**config.mk**
```make
export PLATFORM = ihp-sg13g2
export DESIGN_NAME = shuffle_ctrl
export DESIGN_NICKNAME = d
export VERILOG_FILES = /design/src/rtl/shuffle_ctrl_pkg.sv /design/src/rtl/card_regfile.sv /design/src/rtl/shuffle_ctrl.sv
export SDC_FILE = /design/constraint.sdc
export NUM_CORES = 1
export LEC_CHECK = 0
export BUFFER_PORTS_ARGS = -buffer_cell sg13g2_buf_1
export CORE_ASPECT_RATIO = 0.8
export CORE_MARGIN = 24
export CORE_UTILIZATION = 40
export CTS_BUF_LIST = sg13g2_buf_4
export DETAILED_ROUTE_END_ITERATION = 8
export GPL_ROUTABILITY_DRIVEN = 0
export GPL_TIMING_DRIVEN = 0
export MAX_ROUTING_LAYER = Metal4
export SYNTH_ARGS = -nofsm -noshare
export SYNTH_HDL_FRONTEND = slang
export SYNTH_SLANG_ARGS = --single-unit
```
**constraint.sdc**
```tcl
create_clock -name clk -period 3.76 [get_ports clk]
set_clock_uncertainty 0.2 [all_clocks]
set_input_delay 0.752 -clock clk [delete_from_list [all_inputs] [get_ports clk]]
set_output_delay 0.752 -clock clk [all_outputs]
set_load 0.01 [all_outputs]
```
**src/rtl/shuffle_ctrl_pkg.sv**
```systemverilog
// Shared constants, FSM state encoding and the index-scaling helper for the
// card shuffler.
package shuffle_ctrl_pkg;

   localparam int N_CARDS = 16;  // deck size, 8 pairs
   localparam int ADDR_W  = 4;   // deck index width
   localparam int VAL_W   = 3;   // card value width

   typedef enum logic [2:0] {
      ST_IDLE,
      ST_INIT,
      ST_REQ,
      ST_WAIT,
      ST_SWAP,
      ST_DONE
   } state_e;

   // Maps a 16-bit random fraction onto 0..i by taking the top bits of
   // r * (i+1). The 16x5-bit product never exceeds 20 bits.
   function automatic logic [ADDR_W-1:0] scale_index(input logic [15:0]       r,
                                                     input logic [ADDR_W-1:0] i);
      logic [4:0]  span;
      logic [19:0] prod;
      span = {1'b0, i} + 5'd1;
      prod = {4'b0, r} * {15'b0, span};
      return ADDR_W'(prod >> 16);
   endfunction

endpackage

```
**src/rtl/card_regfile.sv**
```systemverilog
// Deck storage: 16 x 3-bit registers with a combinational read port, a
// single-entry write port used while filling the deck and a two-entry swap
// port used while shuffling.
module card_regfile
   import shuffle_ctrl_pkg::*;
(
   input  logic              clk,
   input  logic              reset,
   input  logic              wr_en,
   input  logic [ADDR_W-1:0] wr_addr,
   input  logic [VAL_W-1:0]  wr_data,
   input  logic              swap_en,
   input  logic [ADDR_W-1:0] swap_a,
   input  logic [ADDR_W-1:0] swap_b,
   input  logic [ADDR_W-1:0] rd_addr,
   output logic [VAL_W-1:0]  rd_data
);

   logic [N_CARDS-1:0][VAL_W-1:0] mem_q, mem_d;

   // Next deck contents: one write or one exchange per cycle.
   always_comb begin
      // NOTE: mem_d takes the held contents first so every path assigns it and no latch is inferred.
      mem_d = mem_q;
      if (wr_en) begin
         mem_d[wr_addr] = wr_data;
      end else if (swap_en) begin
         // Both reads come from the old contents, so swap_a == swap_b is a no-op.
         mem_d[swap_a] = mem_q[swap_b];
         mem_d[swap_b] = mem_q[swap_a];
      end
   end

   // Deck register array with synchronous clear.
   always_ff @(posedge clk) begin
      // NOTE: the deck is a small flop array and must read back all-zero after reset, so it is cleared explicitly.
      if (!reset) begin
         mem_q <= '0;
      end else begin
         mem_q <= mem_d;
      end
   end

   assign rd_data = mem_q[rd_addr];

endmodule

```
**src/rtl/shuffle_ctrl.sv**
```systemverilog
// Fisher-Yates shuffle controller: fills a 16-card deck with pairs 0..7,
// then walks i from 15 down to 1, requesting one random number per step
// and exchanging deck[i] with deck[j], j in 0..i.
module shuffle_ctrl
   import shuffle_ctrl_pkg::*;
(
   input  logic              clk,
   input  logic              reset,
   input  logic              start,
   output logic              rng_req,
   input  logic [31:0]       rng_num,
   input  logic [ADDR_W-1:0] rd_addr,
   output logic [VAL_W-1:0]  rd_data,
   output logic              busy,
   output logic              done
);

   state_e            state_q, state_d;
   logic [ADDR_W-1:0] idx_q, idx_d;     // fill pointer in INIT, i while shuffling
   logic              busy_q, busy_d;
   logic              rng_req_q, rng_req_d;
   logic              done_q, done_d;

   logic              wr_en;
   logic              swap_en;
   logic [VAL_W-1:0]  init_val;
   logic [ADDR_W-1:0] swap_j;
   logic              unused_rng_hi;

   assign init_val      = VAL_W'(idx_q >> 1);
   assign swap_j        = scale_index(rng_num[15:0], idx_q);
   assign unused_rng_hi = ^rng_num[31:16];

   // Next-state, pointer update and registered-output decode.
   always_comb begin
      state_d = state_q;
      idx_d   = idx_q;
      wr_en   = 1'b0;
      swap_en = 1'b0;
      unique case (state_q)
         ST_IDLE: begin
            if (start) begin
               state_d = ST_INIT;
               idx_d   = '0;
            end
         end
         ST_INIT: begin
            wr_en = 1'b1;
            if (idx_q == ADDR_W'(N_CARDS - 1)) begin
               state_d = ST_REQ;      // pointer is left at 15, the first i
            end else begin
               idx_d = idx_q + ADDR_W'(1);
            end
         end
         ST_REQ:  state_d = ST_WAIT;
         ST_WAIT: state_d = ST_SWAP;
         ST_SWAP: begin
            swap_en = 1'b1;
            if (idx_q == ADDR_W'(1)) begin
               state_d = ST_DONE;
            end else begin
               idx_d   = idx_q - ADDR_W'(1);
               state_d = ST_REQ;
            end
         end
         ST_DONE: state_d = ST_IDLE;
         default: state_d = ST_IDLE;
      endcase
      busy_d    = (state_d == ST_INIT) || (state_d == ST_REQ) ||
                  (state_d == ST_WAIT) || (state_d == ST_SWAP);
      rng_req_d = (state_d == ST_REQ);
      done_d    = (state_d == ST_DONE);
   end

   // FSM state, pointer and registered outputs; reset wins over everything.
   always_ff @(posedge clk) begin
      // NOTE: sequential state uses non-blocking assignments so all flops update from pre-edge values.
      if (!reset) begin
         state_q   <= ST_IDLE;
         idx_q     <= '0;
         busy_q    <= 1'b0;
         rng_req_q <= 1'b0;
         done_q    <= 1'b0;
      end else begin
         state_q   <= state_d;
         idx_q     <= idx_d;
         busy_q    <= busy_d;
         rng_req_q <= rng_req_d;
         done_q    <= done_d;
      end
   end

   assign busy    = busy_q;
   assign rng_req = rng_req_q;
   assign done    = done_q;

   card_regfile u_deck (
      .clk     (clk),
      .reset   (reset),
      .wr_en   (wr_en),
      .wr_addr (idx_q),
      .wr_data (init_val),
      .swap_en (swap_en),
      .swap_a  (idx_q),
      .swap_b  (swap_j),
      .rd_addr (rd_addr),
      .rd_data (rd_data)
   );

endmodule

```
==> qor.yml, run 1 <==
sta:
  tns_ns: -9.691
  drv_fanout: 1
  hold_slack_ns: 0.1534
  min_period_ns: 4.057
  drv_slew: 0
  setup_slack_ns: -0.2967
  worst_slew_pin_slew_ns: 0.4675
  rsz0062_at_grt: "true"
  period_share_pct: 107.9
  setup_violations: 48
  finalHoldViolCount: 0
  timing.fmax_mhz: 246.5
  slew_headroom_pct: 81.36
layout:
  drive_gt1_share_pct: 15.70
  design_area_um2: 18940
  instances_no_fill: 1490
  layout.nets: 1525
  ff_latch_area_um2: 2847
  area_delta_synth_final_pct: 22.90
  multiInputGateArea_um2: 11170
  diodes: 0
  utilization_pct: 50.76
  fillers: 2257
floorplanning:
  core_um2: 37310
  die_h_um: 223.6
  core.rowCount: 45
  fp.dieW_um: 267.4
  initial_core_util_pct: 41.30
  io_pins: 45
  nWellTaps: 0
  die_area_um2: 59790
logic_synthesis:
  synth.distinct_cells: 40
  ys_ff_latch: 58
  synthFlopType: "dfrbpq_1"
  ys_warn_count: 1
  syn_area_um2: 15410
  ys_seq_area_share_pct: 18.44
  synth_cells: 1194
  syn_avg_cell_area_um2: 12.91
global_routing:
  grt_pass1_wl_mm: 71.28
  grt_overflow: 0
  antenna_found_initial: 0
  gr-usage-all-layers_pct: 13.92
  grt_pass1_vias: 10140
  grt_max_degree: 17
route:
  drt_pass1_iterations: 5
  wl_per_cell_um: 32.33
  drc: 0
  drt-vias-per-instance: 7.154
  drt_iter0_markers: 1171
  ant_nets: 0
  routed-via-count: 10660
  routed_wl_mm: 48.18
placed_design:
  place_hpwl_mm: 36.39
  place_area_um2: 16520
  place_ws_ns: -1.513
  dpl.cell_count: 1346
  io_buffer_count: 18
power_and_ir_drop:
  ir_drop_uv: 1234
  pwr-share-comb_pct: 40.8
  power.total_mw: 2.022
  swShare_pct: 29.48
  power.switching_uw: 596.1
  p_int_mw: 1.425
  p_per_area_nw_per_um2: 106.8
  p_clk_share_pct: 17.2
  leakagePower_nw: 1245
  seqPwrFrac_pct: 42.0
hold_path:
  min_path_cells: 2
  hp-class: "flop to flop"
worst_setup_path:
  cpMaxStageDelayCell: "a221oi_1"
  critPathTopFamily: "simple AND/OR/NAND/NOR gates"
  endpoint_kind: "flop"
  critPathBufInv: 9
  r2r_cells: 30
  crit_cells: 26
  cp.arrival_ns: 4.02
  critical_path_class: "input port to flop"
  max_stage_delay_ns: 0.25
  critPathMostFrequentCell: "buf_8"
  cp_data_required_time_ns: 3.72
  cp_max_fo: 8
  startpoint_type: "input port"
outcome:
  failed_checks: "fanout limit, setup timing"
  outcome: "finished, violations left"
clock_network:
  clk_latency_ns: 0.30
  clockRootBuffer: "buf_4"
  cts_tree: "done"
  clkTransAtPathRegs_ns: 0.04
  cts_hold_buf: 0
  htree_levels: 4
  cts.sinks: 58
  clock_path_buffers: 2
  cts_buffers: 17
flow_run:
  timing.max_cap.violations: 0
timing repair:
item,4_1_cts,5_1_grt
resized for setup,178,53
cloned,0,0
endpoints found under the setup margin,48,48
pin swaps,84,60
setup buffers,104,44
cells in the final DEF (no fill, tap or decap), types with 3 or more instances in the layout:
cell type  instances
buf_1            205
o21ai_1          122
nor2_1            91
nand2_1           91
buf_2             60
a221oi_1          60
tiehi             58
and2_1            57
a21oi_1           57
dfrbpq_1          55
inv_1             54
nand3_1           50
buf_8             44
a21o_1            43
buf_4             39
mux4_1            38
a22oi_1           37
xnor2_1           33
mux2_1            31
nand2b_1          28
nor3_1            24
or3_1             23
nand4_1           22
a21oi_2           18
nor2b_1           15
nor2_2            15
nand2_2           14
and4_1            14
buf_16            12
or2_1             12
and3_1            12
nor4_1            10
nor3_2             9
xor2_1             8
mux2_2             6
and3_2             4
or4_1              4
nor4_2             4
dfrbpq_2           3
power groups by stage:
| stage | Clock, mW | Sequential (mW) | Combinational [mW] |
|---|---|---|---|
| after global routing | 0.380 | 0.849 | 0.866 |
| final | 0.348 | 0.850 | 0.824 |
| after floorplan | 0 | 0.857 | 0.473 |
| after detailed placement | 0 | 0.859 | 0.631 |
| after CTS | 0.349 | 0.850 | 0.762 |
| after global placement | 0 | 0.859 | 0.593 |
layout make-up:
| cell class | count | share of cell area (%) |
|---|---|---|
| sequential | 58 | 15.03 |
| timing repair buffer | 233 | 13.86 |
| tie | 58 | 2.223 |
| inverter | 50 | 1.514 |
| clock inverter | 6 | 0.1724 |
| buffer | 110 | 6.907 |
| clock buffer | 17 | 1.303 |
| multi-input combinational | 958 | 58.99 |
worst paths after layout:
kind	startpoint	to	slack [ns]
max reg2reg	idx_q[2]$_SDFFE_PN0P_	u_deck.mem_q[30]$_SDFFE_PN0P_	-0.23
min	u_deck.mem_q[30]$_SDFFE_PN0P_	u_deck.mem_q[30]$_SDFFE_PN0P_	0.15
min reg2reg	u_deck.mem_q[30]$_SDFFE_PN0P_	u_deck.mem_q[30]$_SDFFE_PN0P_	0.15
max	rng_num[5]	u_deck.mem_q[30]$_SDFFE_PN0P_	-0.30
cells by family (layout without fill, tap and decap cells):
logic type                count (synthesis)  in the layout  share of synthesized area (%)
muxes                                    75             75                          13.75
buffers and inverters                   177            416                          10.65
DFF                                      58             58                          18.44
other                                     1             58                        0.04710
and+or+nand+nor                         505            505                          29.78
xor gates and xnor gates                 41             41                          3.862
AOI/OAI and AO/OA                       337            337                          23.47
state kept, by name, indices dropped and copies added (netlist names):
name,flops
idx_q,4
state_q,3
done,1
busy,1
rng_req,1
u_deck.mem_q,48
layer usage:
| layer | wire, µm | up-vias | part of all wire, % | GRT usage (%) |
|---|---|---|---|---|
| Metal1 | - | 4933 | - | - |
| Metal2 | 20710 | 4998 | 43 | 22.39 |
| Metal3 | 23410 | 729 | 49 | 17.95 |
| Metal4 | 4056 | 0 | 8.4 | 0.3279 |
| Metal5 | 0 | - | 0 | - |
cell usage after synthesis (3+ instances only):
master    instances  share of area (%)
a21oi_1          73                4.3
buf_4            13                1.2
nand2_2           4               0.28
buf_1            78                3.7
and3_1           14                1.2
nor2b_1          15               0.88
a21o_1           43                3.5
nor2_2            4               0.28
and2_1           58                3.4
a221oi_1         60                5.7
o21ai_1         122                7.2
mux2_1           37                4.4
xnor2_1          33                3.1
or4_1             4               0.38
xor2_1            8               0.75
nor2_1          102                4.8
dfrbpq_1         58                 18
buf_2            21                1.2
nand2b_1         28                1.6
or2_1            12               0.71
or3_1            23                1.9
nand4_1          22                1.6
nor4_1           12               0.85
and4_1           15                1.4
buf_8            12                1.8
inv_1            48                1.7
buf_16            3               0.88
nor3_1           31                1.8
mux4_1           38                9.4
nand2_1         101                4.8
a22oi_1          37                2.6
nand3_1          50                2.9
worst reg2reg max path: cells and delay by family, from the launching register on:
kind | cells | stage delay (ns)
XOR/XNOR | 2 | 0.29
buffers and inverters | 13 | 1.00
AND/OR/NAND/NOR | 6 | 0.84
flip-flops | 1 | 0.20
multiplexers | 2 | 0.44
AO/OA/AOI/OAI | 7 | 0.89
(Power assumes the default switching activity.)
==> inputs of run 2 (changes only) <==
--- a/config.mk
+++ b/config.mk
@@ -13,7 +13,9 @@
 export DETAILED_ROUTE_END_ITERATION = 8
 export GPL_ROUTABILITY_DRIVEN = 0
 export GPL_TIMING_DRIVEN = 0
+export HOLD_SLACK_MARGIN = 0.12
 export MAX_ROUTING_LAYER = Metal4
 export SYNTH_ARGS = -nofsm -noshare
 export SYNTH_HDL_FRONTEND = slang
+export SYNTH_HIERARCHICAL = 1
 export SYNTH_SLANG_ARGS = --single-unit
==> qor.yml, run 2 <==
layout:
  final_common_cell: "buf_1"
  instances_no_fill: 1955
  fillers: 2546
  regMostFlops: "u_deck/mem_q"
  largest_reg_flops: 48
  ff_latch_area_um2: 2849
  design_area_um2: 24080
  diodes: 0
  drive_gt1_share_pct: 17.95
  layout.nets: 1990
  reg.largest.list: "u_deck/mem_q (48), idx_q (4), state_q (3)"
  area_delta_synth_final_pct: 33.54
  multiInputGateArea_um2: 13430
  final_cell_mix: "buf_1 (278), o21ai_1 (200), nand2_1 (137)"
logic_synthesis:
  synthFlopType: "dfrbpq_1"
  syn_avg_cell_area_um2: 11.89
  synth_most_common_cell: "o21ai_1"
  synth_cells: 1517
  ys_seq_area_share_pct: 15.76
  synth_area_leaders: "dfrbpq_1 (16%), o21ai_1 (10%), mux4_1 (6.3%)"
  yosysTopAreaCellShare_pct: 15.76
  synth.distinct_cells: 37
  ys_ff_latch: 58
  synth_top_area_cell: "dfrbpq_1"
  ys_warn_count: 4
  syn_area_um2: 18030
  synth_common_cells: "o21ai_1 (200), nand2_1 (148), nand3_1 (99), nor2_1 (93)"
route:
  routed-via-count: 14110
  wl_per_cell_um: 33.60
  drt-vias-per-instance: 7.215
  drt_pass1_iterations: 9
  ant_nets: 0
  drc: 8
  routed_wl_mm: 65.69
  drt_iter0_markers: 1677
sta:
  finalHoldViolCount: 0
  rsz0062_at_grt: "true"
  drv_fanout: 1
  drv_slew: 0
  setup_slack_ns: -0.4709
  worst_slew_pin_slew_ns: 0.5403
  slew_headroom_pct: 78.45
  timing.fmax_mhz: 236.4
  min_period_ns: 4.231
  period_share_pct: 112.5
  setup_violations: 48
global_routing:
  grt_overflow: 0
  grt_pass1_vias: 12980
  grt_pass1_wl_mm: 93.12
  grt_max_degree: 17
  grt_busiest_layer: "Metal2"
  use_metal3_pct: 21.85
  antenna_found_initial: 0
  gr-usage-all-layers_pct: 16.12
  metal4_usage_pct: 0.5784
  use_metal2_pct: 24.53
worst_setup_path:
  crit-reg2reg-launch: "idx_q[0]$_SDFFE_PN0P_"
  r2r_cells: 31
  cp.arrival_ns: 4.21
  cpMaxStageDelayCell: "or4_1"
  startpoint_type: "input port"
  cp_max_fo: 8
  critical_path_class: "input port to flop"
  max_stage_delay_ns: 0.23
  r2r_slack_ns: -0.46
  endpoint_kind: "flop"
  cp_data_required_time_ns: 3.73
  r2r_end: "u_deck/mem_q[42]$_SDFFE_PN0P_"
flow_run:
  timing.max_cap.violations: 0
clock_network:
  clock_path_buffers: 2
  cts_tree: "done"
  cts_buffers: 17
  clk_latency_ns: 0.30
  clkTransAtPathRegs_ns: 0.04
  cts.sinks: 58
  cts_hold_buf: 0
  htree_levels: 4
  clockRootBuffer: "buf_4"
placed_design:
  dpl.cell_count: 1709
  place_area_um2: 19610
  place_hpwl_mm: 46.93
  io_buffer_count: 19
outcome:
  outcome: "finished, violations left"
  failed_checks: "DRC, fanout limit, setup timing"
floorplanning:
  initial_core_util_pct: 41.06
  die_area_um2: 67900
  core_um2: 43920
  core.rowCount: 49
  io_pins: 45
  nWellTaps: 0
  fp.dieW_um: 285.4
  die_h_um: 237.9
hold_path:
  min_delay_worst_endpoint: "u_deck/mem_q[27]$_SDFFE_PN0P_"
  min-delay-start: "u_deck/mem_q[27]$_SDFFE_PN0P_"
  min_path_cells: 2
  hp-class: "flop to flop"
power_and_ir_drop:
  leakagePower_nw: 1412
  power.switching_uw: 566.3
  p_per_area_nw_per_um2: 79.96
  p_int_mw: 1.358
  p_clk_share_pct: 17.9
  pwr-share-comb_pct: 38.5
  swShare_pct: 29.41
  ir_drop_uv: 1500
  seqPwrFrac_pct: 43.6
[run 2: cell count changes after synthesis, sizes merged, moves of 10 or more]
cell    previous run  this run
a22oi             37        91
buf              127       163
and2              58        68
a221oi            60        33
nor2b             17        44
nand3             50        99
or3               23        13
nand2b            28        45
inv               50        66
nand2            105       148
or2               12        22
and4              15        35
o21ai            122       200
[run 2: through the flow]
| step | power, mW | utilization [%] | setup TNS [ns] | worst slack, ns | hold WS [ns] |
|---|---|---|---|---|---|
| 6_report | 1.926 | 54.83 | -18.19 | -0.4709 | 0.2280 |
| 5_1_grt | 1.993 | 54.83 | -25.32 | -0.5887 | 0.2554 |
| 4_1_cts | 1.803 | 51.49 | -6.672 | -0.2344 | 0.2149 |
| 3_5_place_dp | 1.350 | 44.65 | -77.93 | -1.793 | 0.2041 |
| 3_3_place_gp | 1.313 | 42.72 | -43.48 | -1.041 | 0.1817 |
| 2_1_floorplan | 1.198 | - | -0.1546 | -0.02084 | 0.1416 |
[run 2: cells by family after synthesis]
logic type	share of synthesized area, %
muxes	9.158
DFF	15.76
other	0.08051
and+or+nand+nor	34.60
xor gates and xnor gates	4.025
buffers and inverters	11.61
AOI/OAI and AO/OA	24.77
[run 2: layout make-up]
class	count	area share, %
timing repair buffer	366	18.27
buffer	156	9.689
clock buffer	17	1.025
sequential	58	11.83
tie	58	1.748
multi-input combinational	1228	55.78
clock inverter	6	0.1356
inverter	66	1.522
[run 2: worst max-delay path: cells and delay by family]
family	cells	cell delay [ns]
AOI/OAI and AO/OA	9	1.03
buffers and inverters	11	1.01
and+or+nand+nor	10	1.36
[run 2: what timing repair did]
| action | 4_1_cts | 5_1_grt |
|---|---|---|
| pin swaps | 145 | 121 |
| gates resized for setup | 294 | 91 |
| setup buffers | 157 | 90 |
| setup endpoints to repair | 48 | 48 |
[run 2: metal layers]
metal	up-vias	routed length, µm
Metal5	-	0
Metal4	0	8321
Metal3	1317	32080
Metal2	6452	25290
Metal1	6336	-
[run 2: how the worst max path moves through the flow]
| stage | start | end | slack [ns] |
|---|---|---|---|
| global placement | rng_num[6] | u_deck/mem_q[25]$_SDFFE_PN0P_ | -1.04 |
| detailed placement | idx_q[0]$_SDFFE_PN0P_ | u_deck/mem_q[5]$_SDFFE_PN0P_ | -1.79 |
| floorplan | rng_num[8] | u_deck/mem_q[11]$_SDFFE_PN0P_ | -0.02 |
| finish | rng_num[4] | u_deck/mem_q[42]$_SDFFE_PN0P_ | -0.47 |
| CTS | rng_num[8] | u_deck/mem_q[33]$_SDFFE_PN0P_ | -0.23 |
| global route | idx_q[0]$_SDFFE_PN0P_ | u_deck/mem_q[43]$_SDFFE_PN0P_ | -0.59 |
[run 2: power groups by stage]
| stage | Clock (mW) | Sequential (mW) | Combinational, mW |
|---|---|---|---|
| 2_1_floorplan | 0 | 0.850 | 0.349 |
| 3_3_place_gp | 0 | 0.851 | 0.462 |
| 3_5_place_dp | 0 | 0.850 | 0.500 |
| 4_1_cts | 0.345 | 0.839 | 0.619 |
| 5_1_grt | 0.377 | 0.839 | 0.778 |
| 6_report | 0.344 | 0.839 | 0.742 |
